**config.mk**
```make
export PLATFORM = asap7
export DESIGN_NAME = axil_wr_cmd_queue
export DESIGN_NICKNAME = d
export VERILOG_FILES = /design/src/rtl/axil_pkg.sv /design/src/rtl/axil_cmd_fifo.sv /design/src/rtl/axil_wr_cmd_queue.sv
export SDC_FILE = /design/constraint.sdc
export NUM_CORES = 1
export LEC_CHECK = 0
export CAP_MARGIN = 25
export CORE_MARGIN = 1
export CORE_UTILIZATION = 65
export CORNER = BC
export DETAILED_ROUTE_END_ITERATION = 7
export DONT_BUFFER_PORTS = 1
export GPL_TIMING_DRIVEN = 0
export HOLD_SLACK_MARGIN = 2.0
export PLACE_DENSITY = 0.82
export SLEW_MARGIN = 40
export SYNTH_ARGS = -nofsm -noshare
export SYNTH_HDL_FRONTEND = slang
export SYNTH_SLANG_ARGS = --single-unit
export TNS_END_PERCENT = 20
```
**constraint.sdc**
```tcl
# times in ps, capacitances in fF
create_clock -name m_axi_aclk -period 740 [get_ports m_axi_aclk]
set_input_delay 74 -clock m_axi_aclk [delete_from_list [all_inputs] [get_ports m_axi_aclk]]
set_output_delay 74 -clock m_axi_aclk [all_outputs]
set_load 0.5 [all_outputs]
```
**src/rtl/axil_pkg.sv**
```systemverilog
// Shared types for the AXI-Lite write command queue: response codes, FSM states
// and the packed command record stored in the FIFO.
package axil_pkg;

  // Widest command the queue stores; the top casts its ADDR_W/DATA_W ports onto these.
  localparam int CMD_ADDR_W = 32;
  localparam int CMD_DATA_W = 32;
  localparam int CMD_STRB_W = CMD_DATA_W / 8;

  localparam logic [1:0] RESP_OKAY   = 2'b00;
  localparam logic [1:0] RESP_EXOKAY = 2'b01;
  localparam logic [1:0] RESP_SLVERR = 2'b10;
  localparam logic [1:0] RESP_DECERR = 2'b11;

  typedef enum logic [1:0] {
    IDLE  = 2'd0,
    ISSUE = 2'd1,
    WAIT  = 2'd2
  } wr_state_e;

  typedef struct packed {
    logic [CMD_ADDR_W-1:0] addr;
    logic [CMD_DATA_W-1:0] data;
    logic [CMD_STRB_W-1:0] strb;
  } wr_cmd_t;

  // Anything other than a plain OKAY counts against the error counter.
  function automatic logic resp_is_err(input logic [1:0] resp);
    logic err;
    unique case (resp)
      RESP_OKAY:                             err = 1'b0;
      RESP_EXOKAY, RESP_SLVERR, RESP_DECERR: err = 1'b1;
      default:                               err = 1'b1;
    endcase
    return err;
  endfunction

endpackage

```
**src/rtl/axil_cmd_fifo.sv**
```systemverilog
// Synchronous FIFO of wr_cmd_t with a combinational head and an occupancy count
// from which full/empty are derived.
module axil_cmd_fifo
  import axil_pkg::*;
#(
  parameter int DEPTH = 8
) (
  input  logic                   m_axi_aclk,
  input  logic                   m_axi_areset,
  input  logic                   push,
  input  wr_cmd_t                push_data,
  input  logic                   pop,
  output wr_cmd_t                head,
  output logic [$clog2(DEPTH):0] count,
  output logic                   full,
  output logic                   empty
);

  localparam int PTR_W = $clog2(DEPTH);

  wr_cmd_t          mem [DEPTH];
  logic [PTR_W-1:0] wr_ptr;
  logic [PTR_W-1:0] rd_ptr;
  logic             do_push;
  logic             do_pop;

  assign full    = (count == (PTR_W+1)'(DEPTH));
  assign empty   = (count == '0);
  // A full FIFO refuses a push even when a pop lands on the same edge.
  assign do_push = push && !full;
  assign do_pop  = pop && !empty;
  assign head    = mem[rd_ptr];

  always_ff @(posedge m_axi_aclk) begin
    if (m_axi_areset) begin
      wr_ptr <= '0;
      rd_ptr <= '0;
      count  <= '0;
    end else begin
      if (do_push) wr_ptr <= wr_ptr + 1'b1;
      if (do_pop)  rd_ptr <= rd_ptr + 1'b1;
      unique case ({do_push, do_pop})
        2'b10:   count <= count + 1'b1;
        2'b01:   count <= count - 1'b1;
        default: count <= count;
      endcase
    end
  end

  always_ff @(posedge m_axi_aclk) begin
    if (do_push) mem[wr_ptr] <= push_data;
  end

endmodule

```
**src/rtl/axil_wr_cmd_queue.sv**
```systemverilog
// Write command queue feeding an AXI-Lite write master one command at a time,
// tapping its B channel for status. Define AXIL_WR_TIMEOUT_EN for the response watchdog.
module axil_wr_cmd_queue
  import axil_pkg::*;
#(
  parameter int DEPTH       = 8,
  parameter int ADDR_W      = 32,
  parameter int DATA_W      = 32,
  parameter int ERR_W       = 8,
  parameter int TIMEOUT_CYC = 256
) (
  input  logic                   m_axi_aclk,
  input  logic                   m_axi_areset,
  input  logic                   s_cmd_valid,
  output logic                   s_cmd_ready,
  input  logic [ADDR_W-1:0]      s_cmd_addr,
  input  logic [DATA_W-1:0]      s_cmd_data,
  input  logic [DATA_W/8-1:0]    s_cmd_strb,
  output logic                   o_wr,
  output logic [ADDR_W-1:0]      o_addr,
  output logic [DATA_W-1:0]      o_din,
  output logic [DATA_W/8-1:0]    o_strb,
  input  logic                   i_bvalid,
  input  logic                   i_bready,
  input  logic [1:0]             i_bresp,
  output logic                   o_busy,
  output logic [$clog2(DEPTH):0] o_count,
  output logic [ERR_W-1:0]       o_err_cnt,
  output logic [1:0]             o_last_resp,
  output logic                   o_timeout
);

  localparam int STRB_W = DATA_W / 8;

  // Handshakes: a command transfers on any edge with s_cmd_valid && s_cmd_ready
  // (ready is simply !full); a response completes on any edge with
  // i_bvalid && i_bready, but only counts while the FSM is in WAIT.
  wr_state_e state;
  wr_cmd_t   push_cmd;
  wr_cmd_t   head_cmd;
  logic      fifo_full;
  logic      fifo_empty;
  logic      pop;
  logic      b_hs;

  always_comb begin
    push_cmd      = '0;
    push_cmd.addr = CMD_ADDR_W'(s_cmd_addr);
    push_cmd.data = CMD_DATA_W'(s_cmd_data);
    push_cmd.strb = CMD_STRB_W'(s_cmd_strb);
  end

  assign s_cmd_ready = !fifo_full;
  assign pop         = (state == IDLE) && !fifo_empty;
  assign b_hs        = i_bvalid && i_bready;

  axil_cmd_fifo #(.DEPTH(DEPTH)) u_fifo (
    .m_axi_aclk   (m_axi_aclk),
    .m_axi_areset (m_axi_areset),
    .push         (s_cmd_valid && s_cmd_ready),
    .push_data    (push_cmd),
    .pop          (pop),
    .head         (head_cmd),
    .count        (o_count),
    .full         (fifo_full),
    .empty        (fifo_empty)
  );

  function automatic logic [ERR_W-1:0] sat_inc(input logic [ERR_W-1:0] v);
    return (v == '1) ? v : v + 1'b1;
  endfunction

`ifdef AXIL_WR_TIMEOUT_EN
  localparam int WD_W = $clog2(TIMEOUT_CYC + 1);
  logic [WD_W-1:0] wd_cnt;
`else
  localparam int unused_timeout_cyc = TIMEOUT_CYC;
  assign o_timeout = 1'b0;
`endif

  always_ff @(posedge m_axi_aclk) begin
    if (m_axi_areset) begin
      state       <= IDLE;
      o_wr        <= 1'b0;
      o_busy      <= 1'b0;
      o_addr      <= '0;
      o_din       <= '0;
      o_strb      <= '0;
      o_err_cnt   <= '0;
      o_last_resp <= RESP_OKAY;
`ifdef AXIL_WR_TIMEOUT_EN
      wd_cnt      <= '0;
      o_timeout   <= 1'b0;
`endif
    end else begin
      o_wr <= 1'b0;
`ifdef AXIL_WR_TIMEOUT_EN
      o_timeout <= 1'b0;
`endif
      unique case (state)
        IDLE: begin
          if (pop) begin
            o_addr <= ADDR_W'(head_cmd.addr);
            o_din  <= DATA_W'(head_cmd.data);
            o_strb <= STRB_W'(head_cmd.strb);
            o_wr   <= 1'b1;
            o_busy <= 1'b1;
            state  <= ISSUE;
          end
        end
        ISSUE: begin
`ifdef AXIL_WR_TIMEOUT_EN
          wd_cnt <= '0;
`endif
          state <= WAIT;
        end
        WAIT: begin
          if (b_hs) begin
            o_last_resp <= i_bresp;
            if (resp_is_err(i_bresp)) o_err_cnt <= sat_inc(o_err_cnt);
            o_busy <= 1'b0;
            state  <= IDLE;
          end
`ifdef AXIL_WR_TIMEOUT_EN
          // Last WAIT cycle of the TIMEOUT_CYC budget without a response.
          else if (wd_cnt == WD_W'(TIMEOUT_CYC - 1)) begin
            o_timeout   <= 1'b1;
            o_last_resp <= RESP_SLVERR;
            o_err_cnt   <= sat_inc(o_err_cnt);
            o_busy      <= 1'b0;
            state       <= IDLE;
          end else begin
            wd_cnt <= wd_cnt + 1'b1;
          end
`endif
        end
        default: begin
          o_busy <= 1'b0;
          state  <= IDLE;
        end
      endcase
    end
  end

endmodule

```
### Word level (Yosys, flattened, before mapping)

Memory sizes are Yosys's and may differ from the RTL's. A register that Yosys moved wholly into a read port is not among the register bits.
Index checks and enable logic that the tools add are counted.

| cells by class | value |
|---|---|
| $add $sub $neg | 5 |
| eq/ne operators | 11 |
| bitwise logic cells | 3 |
| reduce and logical (&&, ||, !) cells | 18 |
| muxes and demuxes | 14 |

Operator list:

| kind | count |
|---|---|
| adder 8 x 1 -> 8 bit, second input constant | 1 |
| == test 2 bit, second input constant | 4 |
| == test 8 bit, second input constant | 1 |
| 2-to-1 mux 1 bit | 8 |
| one-hot mux 4 bit (2 select lines) | 1 |
| adder 3 x 1 -> 3 bit, second input constant | 2 |
| == test 2 x 1 -> 1 bit, second input constant | 3 |
| one-hot mux 2 bit (3 select lines) | 1 |
| AND reduction 2 bit | 3 |
| logical AND 1 bit | 5 |
| adder 4 x 1 -> 4 bit, second input constant | 1 |
| == test 4 bit, second input constant | 1 |
| zero test 2 bit | 2 |
| zero test 4 bit | 1 |
| 2-to-1 mux 2 bit | 2 |
| AND reduction 4 bit | 1 |
| subtractor 4 x 1 -> 4 bit, second input constant | 1 |
| inverter 1 bit | 3 |
| one-hot mux 1 bit (3 select lines) | 1 |
| AND reduction 3 bit | 1 |
| OR reduction 3 bit | 1 |
| zero test 1 bit | 2 |
| inequality test 2 x 1 -> 1 bit, second input constant | 1 |
| inequality test 2 bit, second input constant | 1 |
| other kinds (3) | 3 |

| word-level totals | value |
|---|---|
| memories | 1 |
| word-level logic and storage cells | 60 |
| RAM bits | 544 |
| input port bits | 75 |
| register bits | 24 |

Memory list:

| name | words | width | rd ports | clocked after Yosys merged registers in | write ports | RTL line | RTL |
|---|---|---|---|---|---|---|---|
| u_fifo.mem | 8 | 68 | 1 | 1 | 1 | axil_cmd_fifo.sv:21 | `wr_cmd_t mem [DEPTH];` |

### Depth between registers and ports, before layout

Gate-level depths: netlist of run 1.

| depth | value |
|---|---|
| depth in word-level cells | 7 |
| mapped depth | 10 |
| depth with buffers taken out | 9 |

### Modules after synthesis

From an unflattened synthesis of run 1, not the netlist that was laid out.

| unflattened totals | value |
|---|---|
| cells, all modules | 3337 |
| area total of the unflattened synthesis | 452.301 um2 |

Modules (own cells, without submodules):

| module | cells an instance | area an instance (um2) | instances |
|---|---|---|---|
| axil_cmd_fifo | 2958 | 403.851 | 1 |
| axil_wr_cmd_queue | 379 | 48.449 | 1 |

### Worst setup path after synthesis of run 1

Ideal clock, no wire load.

| timing | value |
|---|---|
| path kind | flip-flop to flip-flop |
| from | register u_fifo.count[1] |
| to | register u_fifo.count[2] |
| period minus slack after synthesis | 255.7 ps |
| cell stages (with the launch flop) | 11 |
| arrival | 240.7 ps |
| setup slack | 484.3 ps |
| path through | DFFHQNx1 AND3x1 AO21x1 BUFx6f NOR2x1 FAx1 INVx1 OA211x2 AO22x1 XNOR2x2 AND2x2 |

| on the way | value |
|---|---|
| word-level cells in the longest chain between the ends | 6 |
| elaborated cells on any way between the ends | 14 |
| classes of those cells | 2 x add/sub; 3 x eq/ne; 1 x mux; 8 x reduce/logical |

Ends and longest elaborated chain:

| what | RTL line | RTL |
|---|---|---|
| start: declaration | axil_cmd_fifo.sv:14 | `output logic [$clog2(DEPTH):0] count,` |
| start signal: assignment | axil_cmd_fifo.sv:43 | `2'b10: count <= count + 1'b1;` |
| start signal: assignment | axil_cmd_fifo.sv:44 | `2'b01: count <= count - 1'b1;` |
| start signal: assignment | axil_cmd_fifo.sv:45 | `default: count <= count;` |
| == test 4 bit or zero test 4 bit (tied branches) | axil_cmd_fifo.sv:27, axil_cmd_fifo.sv:28 |  |
| zero test 1 bit, on equally long branches | -- |  |
| logical AND 1 bit, on equally long branches | axil_wr_cmd_queue.sv:60, axil_wr_cmd_queue.sv:54 |  |
| logical AND 1 bit, on equally long branches | axil_cmd_fifo.sv:30, axil_cmd_fifo.sv:31 |  |
| == test 2 x 1 -> 1 bit or == test 2 bit (tied branches) | axil_cmd_fifo.sv:42 | `unique case ({do_push, do_pop})` |
| one-hot mux 4 bit (2 select lines) or nonzero test 2 bit (tied branches) | -- |  |

Several ways; a longest one is shown, not always the timed one.
A chain may end at the register's enable or synchronous reset.

### Worst setup path after layout of run 1

Ends and elaborated chain as after synthesis.

==> results.sh, run 1 <==
export IMPL_setup_viol=0
export IMPL_htreeDepth=1
export IMPL_maxSlewViolCount=0
export IMPL_avgRoutedWirePerCell_um=2.73
export IMPL_grtUsagem2_pct=33.3
export IMPL_crit_buf_inv=2
export IMPL_min_path_type="in -> reg"
export IMPL_crit_family="compound AO/OA/AOI/OAI gates"
export IMPL_holdBufCountCts=70
export IMPL_worst_setup_path_start_kind="flop"
export IMPL_avgSynthCellArea_um2=0.133
export IMPL_cts_buffers=31
export IMPL_cp_slowest_cell="DFFHQNx1"
export IMPL_irDropWorstVdd_mv=4.00
export IMPL_timing_final_crit_share_pct=36.3
export IMPL_post_route_min_period_ps=268
export IMPL_grt_remaining_overflow=0
export IMPL_critPathKind="reg -> reg"
export IMPL_status="complete, no violations"
export IMPL_grt_max_degree=29
export IMPL_maxCapViolations=0
export IMPL_synth_top_area_share_pct=46.2
export IMPL_worstPathArrival_ps=344
export IMPL_first_pass_iters=5
export IMPL_grt_usage_pct=14.7
export IMPL_ys_ff_latch=636
export IMPL_cts_resized=0
export IMPL_m4_usage_pct=3.18
export IMPL_hold_viol_final=0
export IMPL_grt_pass1_vias=24900
export IMPL_wl_m4_um=1060
export IMPL_grt_busiest_layer="M2"
export IMPL_clockBufferDepth=3
export IMPL_dieArea_um2=722
export IMPL_wl_m3_um=4660
export IMPL_power_mw=4.99
export IMPL_cts_setup_buffers=0
export IMPL_crit_fanout=10
export IMPL_die_x_um=26.9
export IMPL_ys_top_cells_by_area="DFFHQNx1 (46%), NOR2x1 (12%), AO21x1 (10%)"
export IMPL_synth_cells=3032
export IMPL_grtUsagem3_pct=32.2
export IMPL_timing_fmax_ghz=3.73
export IMPL_ys_seq_area_share_pct=46.2
export IMPL_clk_latency_ps=83
export IMPL_drt_m2_wl_um=3160
export IMPL_diodes=0
export IMPL_placed_cell_area_um2=407
export IMPL_critical_path_max_stage_delay_ps=57
export IMPL_drt_iter0_drc=710
export IMPL_worstMarginPinSlew_ps=55.4
export IMPL_relSlewSlack_pct=82.7
export IMPL_power_density_nw_per_um2=11700
export IMPL_area_growth_pct=6.24
export IMPL_yosysTopAreaCell="DFFHQNx1"
export IMPL_rsz0062_at_grt="false"
export IMPL_synth_async_reset_ratio_pct=0
export IMPL_cts_root_buf="BUFx8"
export IMPL_gp_congestion=0.597
export IMPL_io_buffers=0
export IMPL_drive_above_1_share_pct=21.7
export IMPL_num_vias=27400
export IMPL_finalClockSkew_ps=9.96
export IMPL_drc=0
export IMPL_cts_sinks=636
export IMPL_synth_ff_type="DFFHQNx1"
export IMPL_hpwlAfterDp_um=6390
export IMPL_nNetsFinal=3211
export IMPL_start_util_pct=66.0
export IMPL_clk_pin_slew_worst_paths_ps=17
export IMPL_grt_pass1_wl_um=13700
export IMPL_fin_area_um2=427
export IMPL_dieHeight_um=26.9
export IMPL_p_leak_nw=276
export IMPL_ys_warnings_count=1
export IMPL_syn_area_um2=402
export IMPL_fp_row_count=91
export IMPL_wirelength_um=9130
export IMPL_antenna_left=0
export IMPL_synth_distinct_cells=34
export IMPL_worstSetupEndpointType="flop"
export IMPL_worstPathRequired_ps=815
export IMPL_cts_tree="done"
export IMPL_io_pins=161
export IMPL_core_area_um2=609
export IMPL_path_cells="AND3x1 -> AO21x1 -> BUFx6f -> NOR2x1 -> FAx1 -> INVx1 -> OA211x2 -> AO22x1 -> XNOR2x2 -> AND2x2"
export IMPL_syn_nets=3108
export IMPL_tns_ps=0
export IMPL_vias_per_cell=8.18
-- state kept, by name, summed over array words and instances (netlist names) --
signal         flops
o_addr            32
o_busy             1
o_din             32
o_err_cnt          8
o_last_resp        2
o_strb             4
o_wr               1
state              2
u_fifo.count       4
u_fifo.mem       544
u_fifo.rd_ptr      3
u_fifo.wr_ptr      3
-- worst paths after layout --
path,start,to,slack (ps),cells after the start
worst min-delay path,m_axi_areset,o_err_cnt[7],5,2
worst max register to register,u_fifo.count[1],u_fifo.count[2],472,10
worst min register to register,o_err_cnt[7],o_err_cnt[7],42,1
worst max-delay path,u_fifo.count[1],u_fifo.count[2],472,10
-- cells in the mapped netlist, drive strengths merged, types with 3 or more instances --
cell and count:
OA211 142, AO21 548, AND4 3, INV 231
NOR2 555, AND2 14, OR3 71, AOI21 3
NAND2 419, BUF 232, XNOR2 9, AO22 69
OR4 7, AO33 68, AND3 11, DFFHQN 636
OAI21 3
-- stage by stage --
step                      utilization (%)  hold WS (ps)  setup WS (ps)  instances
after CTS                            70.1          4.14            475       3342
after global placement               66.9          42.0            475       3214
after detailed placement             66.9          42.4            471       3214
after floorplan                         -          40.8            484       3032
after global routing                 70.1          3.66            467       3342
final                                70.1          4.59            472       3342
-- placed cells by master (no fill, tap or decap), types with 28 or more instances in the layout --
cell type    n
AO21x2      80
AO22x1      67
OA211x2    142
BUFx2      175
NOR2x1     554
DFFHQNx1   636
NAND2x1    419
BUFx16f     28
AO21x1     468
BUFx3       68
AO33x2      68
INVx1      229
BUFx6f      40
OR3x1       71
-- cell type report --
class | count | area (um^2)
Tap cell | 182 | 5.31
Fill cell | 2968 | 182
Inverter | 231 | 10.1
Buffer | 232 | 23.2
Sequential cell | 636 | 185
Clock buffer | 48 | 13.0
Clock inverter | 10 | 1.66
Tie cell | 1 | 0.0437
Timing Repair Buffer | 70 | 5.10
Multi-Input combinational cell | 1932 | 183
-- power breakdown --
part / switching (mW) / leakage [nW] / internal (mW) / total (mW)
logic: 0.790 / 169 / 0.836 / 1.63
clock network: 0.466 / 13.7 / 0.507 / 0.973
registers: 0.325 / 92.8 / 2.06 / 2.39
total: 1.58 / 276 / 3.41 / 4.99
-- logic make-up (layout without fill, tap and decap cells) --
kind of cell	Yosys count	after routing	synth area share (%)
XOR/XNOR	10	10	0.399
AO/OA/AOI/OAI	836	836	21.3
other	1	1	0.0109
adder cells (fa/ha/maj)	1	1	0.0508
flip-flops	636	636	46.2
AND/OR/NAND/NOR	1085	1085	23.8
buffers and inverters	463	591	8.28
-- per-layer routing --
layer,vias to the layer above,share of wire [%]
M7,-,0
M3,2016,51
M2,14900,35
M6,0,0.066
M4,214,12
M5,4,2.7
M1,10200,-
No activity file was read; power rests on OpenSTA's default activity.
==> run 2, diff against run 1 <==
- CORE_UTILIZATION: 65 -> 63
- PLACE_DENSITY: 0.82 -> 0.79
- clock period: 740 -> 260 ps (I/O delays scaled with it)
==> results.sh, run 2 (same netlist as run 1, synthesis figures left out) <==
export IMPL_io_buffers=0
export IMPL_worstSetupEndpointType="flop"
export IMPL_largest_reg_flops=544
export IMPL_htreeDepth=2
export IMPL_reg_largest_list="u_fifo.mem: 544 flops, o_addr: 32 flops, o_din: 32 flops"
export IMPL_drive_above_1_share_pct=29.8
export IMPL_grt_max_degree=26
export IMPL_area_growth_pct=13.2
export IMPL_start_util_pct=63.5
export IMPL_relSlewSlack_pct=82.9
export IMPL_worstMarginPinSlew_ps=54.9
export IMPL_post_route_min_period_ps=251
export IMPL_final_cell_mix="DFFHQNx1 (633), NOR2x1 (554), BUFx2 (532), AO21x1 (468), NAND2x1 (419)"
export IMPL_hold_viol_final=0
export IMPL_pre_cts_ws_ps=-9.73
export IMPL_drt_iter0_drc=745
export IMPL_cts_root_buf="BUFx8"
export IMPL_dieArea_um2=743
export IMPL_avgRoutedWirePerCell_um=2.57
export IMPL_clockBufferDepth=3
export IMPL_status="complete, no violations"
export IMPL_setup_viol=0
export IMPL_power_density_nw_per_um2=32300
export IMPL_dieHeight_um=27.3
export IMPL_cts_sinks=636
export IMPL_first_pass_iters=7
export IMPL_num_vias=29000
export IMPL_wirelength_um=9640
export IMPL_die_x_um=27.3
export IMPL_clk_pin_slew_worst_paths_ps=17
export IMPL_drc=0
export IMPL_crit_fanout=10
export IMPL_power_mw=14.7
export IMPL_cp_slowest_cell="DFFHQNx1"
export IMPL_worstPathArrival_ps=312
export IMPL_diodes=0
export IMPL_grt_remaining_overflow=0
export IMPL_p_leak_nw=295
export IMPL_nNetsFinal=3573
export IMPL_cts_tree="done"
export IMPL_irDropWorstVdd_mv=12.8
export IMPL_gp_congestion=0.587
export IMPL_setup_slack_ps=8.83
export IMPL_instances_no_fill=3755
export IMPL_worstPathRequired_ps=321
export IMPL_critPathKind="reg -> reg"
export IMPL_timing_final_crit_share_pct=96.6
export IMPL_core_area_um2=633
export IMPL_rsz0062_at_grt="false"
export IMPL_timing_fmax_ghz=3.98
export IMPL_grt_pass1_wl_um=14500
export IMPL_hpwlAfterDp_um=6430
export IMPL_finalClockSkew_ps=6.68
export IMPL_reg2reg_setup_slack_ps=9
export IMPL_worst_setup_path_start_kind="flop"
export IMPL_cts_buffers=34
export IMPL_critical_path_max_stage_delay_ps=51
export IMPL_clk_latency_ps=72
export IMPL_grt_usage_pct=15.4
export IMPL_maxCapViolations=0
export IMPL_vias_per_cell=7.73
export IMPL_io_pins=161
export IMPL_layout_commonest_cell="DFFHQNx1"
export IMPL_path_cells="NAND2x1 -> AO21x1 -> BUFx6f -> NOR2x1 -> FAx1 -> INVx1 -> OA211x2 -> AO22x1 -> XNOR2x2 -> AND2x2"
export IMPL_fp_row_count=93
export IMPL_maxSlewViolCount=0
export IMPL_antenna_left=0
export IMPL_top_register="u_fifo.mem"
export IMPL_grt_pass1_vias=26700
export IMPL_dp_cells=3265
export IMPL_min_path_type="in -> reg"
[run 2: through the flow]
| stage | TNS, ps | hold slack [ps] | instance area (um^2) | utilization [%] |
|---|---|---|---|---|
| 6_report | 0 | 5.45 | 455 | 71.9 |
| 5_1_grt | 0 | 2.72 | 455 | 71.9 |
| 4_1_cts | 0 | 2.20 | 455 | 71.8 |
| 3_5_place_dp | -9.73 | 30.2 | 409 | 64.5 |
| 3_3_place_gp | -5.93 | 30.2 | 409 | 64.5 |
| 2_1_floorplan | 0 | 29.6 | 402 | - |
[run 2: metal layers]
layer / vias to the layer above / wire length [um] / track usage (%)
M1: 10900 / - / -
M2: 15700 / 3340 / 35.0
M3: 2143 / 5010 / 34.3
M4: 240 / 1070 / 2.68
M5: 0 / 210 / 2.08
M6: 0 / 0 / 0
M7: - / 0 / 0
[run 2: timing repair]
item / CTS / global route
setup endpoints to repair: 1 / 1
gates resized for setup: 2 / 2
hold buffers: 425 / 0
hold endpoints to repair: 555 / 0
setup buffers: 0 / 4
[run 2: power by group]
group / internal, mW / switching [mW]
clock network: 1.56 / 1.31
logic: 2.66 / 2.37
registers: 5.89 / 0.922
[run 2: area by class of cell]
type | count | area, um^2
timing repair buffer | 429 | 31.4
buffer | 232 | 23.2
sequential | 636 | 186
clock buffer | 56 | 14.5
clock inverter | 5 | 0.365
inverter | 231 | 10.1
fill | 3139 | 178
tie | 1 | 0.0437
multi-input combinational | 1932 | 183
tap | 233 | 6.79
[run 2: worst paths after layout]
check                                    endpoint  depth (start not counted)           start
worst max register to register    u_fifo.count[2]                         10        state[1]
worst min-delay path            u_fifo.mem[0][66]                          4  s_cmd_addr[30]
worst max-delay path              u_fifo.count[2]                         10        state[1]
worst min register to register         o_addr[13]                          2      o_addr[13]
[run 2: worst max-delay path, delay by kind of cell (launching register included)]
kind,cells,cell delay (ps)
buffers and inverters,2,32
and+or+nand+nor,3,50
AOI/OAI and AO/OA,3,67
adders and majority gates,1,17
xor gates and xnor gates,1,20
DFF,1,51
==> run 3, diff against run 2 <==
- CORE_UTILIZATION: 63 -> 65
- PLACE_DENSITY: 0.79 -> 0.82
- clock period: 260 -> 300 ps (I/O delays scaled with it)
==> results.sh, run 3 (same netlist as run 1, synthesis figures left out) <==
export IMPL_power_mw=12.6
export IMPL_worst_setup_path_start_kind="flop"
export IMPL_grt_pass1_wl_um=14600
export IMPL_power_density_nw_per_um2=27800
export IMPL_worstPathRequired_ps=376
export IMPL_start_util_pct=66.0
export IMPL_timing_final_crit_share_pct=90.0
export IMPL_p_leak_nw=295
export IMPL_cts_root_buf="BUFx8"
export IMPL_worstPathArrival_ps=346
export IMPL_tns_ps=0
export IMPL_post_route_min_period_ps=270
export IMPL_worstMarginPinSlew_ps=54.0
export IMPL_nFillCells=2796
export IMPL_grt_max_degree=29
export IMPL_die_x_um=26.9
export IMPL_gp_congestion=0.597
export IMPL_reg2reg_setup_slack_ps=30
export IMPL_wl_m3_um=5040
export IMPL_clockBufferDepth=3
export IMPL_reg_largest_list="u_fifo.mem: 544 flops, o_addr: 32 flops, o_din: 32 flops"
export IMPL_status="complete, no violations"
export IMPL_drc=0
export IMPL_dp_cells=3214
export IMPL_irDropWorstVdd_mv=10.2
export IMPL_cts_resized=0
export IMPL_drt_iter0_drc=642
export IMPL_dieArea_um2=722
export IMPL_nNetsFinal=3575
export IMPL_worstSetupEndpointType="flop"
export IMPL_crit_family="compound AO/OA/AOI/OAI gates"
export IMPL_final_cell_mix="DFFHQNx1 (636), NOR2x1 (554), BUFx2 (539), AO21x1 (468), NAND2x1 (419)"
export IMPL_maxCapViolations=0
export IMPL_io_pins=161
export IMPL_clk_latency_ps=82
export IMPL_layout_commonest_cell="DFFHQNx1"
export IMPL_num_vias=29100
export IMPL_wirelength_um=9650
export IMPL_setup_viol=0
export IMPL_critPathKind="reg -> reg"
export IMPL_maxSlewViolCount=0
export IMPL_relSlewSlack_pct=83.1
export IMPL_holdBufCountCts=433
export IMPL_multiInputGateArea_um2=183
export IMPL_htreeDepth=1
export IMPL_cts_sinks=636
export IMPL_cp_slowest_cell="DFFHQNx1"
export IMPL_clk_pin_slew_worst_paths_ps=18
export IMPL_vias_per_cell=7.84
export IMPL_instances_no_fill=3706
export IMPL_finalClockSkew_ps=9.61
export IMPL_cts_buffers=31
export IMPL_top_layer="M6"
export IMPL_top_register="u_fifo.mem"
export IMPL_rsz0062_at_grt="false"
export IMPL_timing_fmax_ghz=3.70
export IMPL_cts_tree="done"
export IMPL_grt_pass1_vias=27000
export IMPL_path_cells="AND3x1 -> AO21x1 -> BUFx6f -> NOR2x1 -> FAx1 -> INVx1 -> OA211x2 -> AO22x1 -> XNOR2x2 -> AND2x2"
export IMPL_drt_m2_wl_um=3280
export IMPL_crit_fanout=10
export IMPL_first_pass_iters=4
export IMPL_min_path_type="in -> reg"
export IMPL_dieHeight_um=26.9
export IMPL_area_growth_pct=12.8
export IMPL_drive_above_1_share_pct=29.8
export IMPL_crit_buf_inv=2
export IMPL_critical_path_max_stage_delay_ps=58
export IMPL_wl_m4_um=1100
export IMPL_diodes=0
export IMPL_io_buffers=0
export IMPL_grt_remaining_overflow=0
export IMPL_avgRoutedWirePerCell_um=2.60
export IMPL_grt_usage_pct=15.6
export IMPL_fp_row_count=91
export IMPL_core_area_um2=609
export IMPL_largest_reg_flops=544
export IMPL_cts_setup_buffers=0
export IMPL_hold_viol_final=0
export IMPL_hpwlAfterDp_um=6390
export IMPL_ff_latch_area_um2=185
export IMPL_antenna_left=0
-- run 3: cell count changes in the layout (fill, tap and decap cells not counted), sizes merged --
cell     change
INV          +2
CKINVDC      +3
BUF          -3
-- run 3: worst reg2reg max path: stages, from the launching register on --
cell and delay (ps):
DFFHQNx1 58, AND3x1 38, AO21x1 23, BUFx6f 20, NOR2x1 13, FAx1 18, INVx1 13, OA211x2 28
AO22x1 20, XNOR2x2 21, AND2x2 14
-- run 3: per-stage QoR --
| step | hold slack, ps | instance area (um^2) | setup WS [ps] | util [%] |
|---|---|---|---|---|
| after floorplan | 33.6 | 402 | 44.3 | - |
| after global placement | 34.2 | 407 | 34.6 | 66.9 |
| after detailed placement | 34.2 | 407 | 30.6 | 66.9 |
| after CTS | 2.05 | 453 | 34.5 | 74.4 |
| after global routing | 2.64 | 453 | 26.4 | 74.5 |
| final | 3.93 | 453 | 30.1 | 74.5 |
-- run 3: area by class of cell --
cell class | count | area share [%]
sequential | 636 | 40.9
multi-input combinational | 1932 | 40.4
timing repair buffer | 434 | 6.98
buffer | 232 | 5.11
clock buffer | 48 | 2.86
inverter | 231 | 2.23
tap | 182 | 1.17
clock inverter | 10 | 0.367
tie | 1 | 0.00965
-- run 3: worst paths after layout --
| path | from | end | cells after the start |
|---|---|---|---|
| max | u_fifo.count[1] | u_fifo.count[2] | 10 |
| min | s_cmd_data[13] | u_fifo.mem[5][17] | 5 |
| max reg2reg | u_fifo.count[1] | u_fifo.count[2] | 10 |
| min reg2reg | o_addr[25] | o_addr[25] | 2 |
-- run 3: per-layer routing --
metal | track usage (%) | vias up
M7 | 0 | -
M6 | 0 | 0
M5 | 2.22 | 4
M4 | 3.04 | 198
M3 | 34.9 | 2059
M2 | 34.8 | 15900
M1 | - | 10900
-- run 3: power breakdown --
part / switching [mW] / internal (mW)
sequential: 0.809 / 5.09
combinational: 2.04 / 2.25
clock: 1.15 / 1.25
total: 4.00 / 8.60
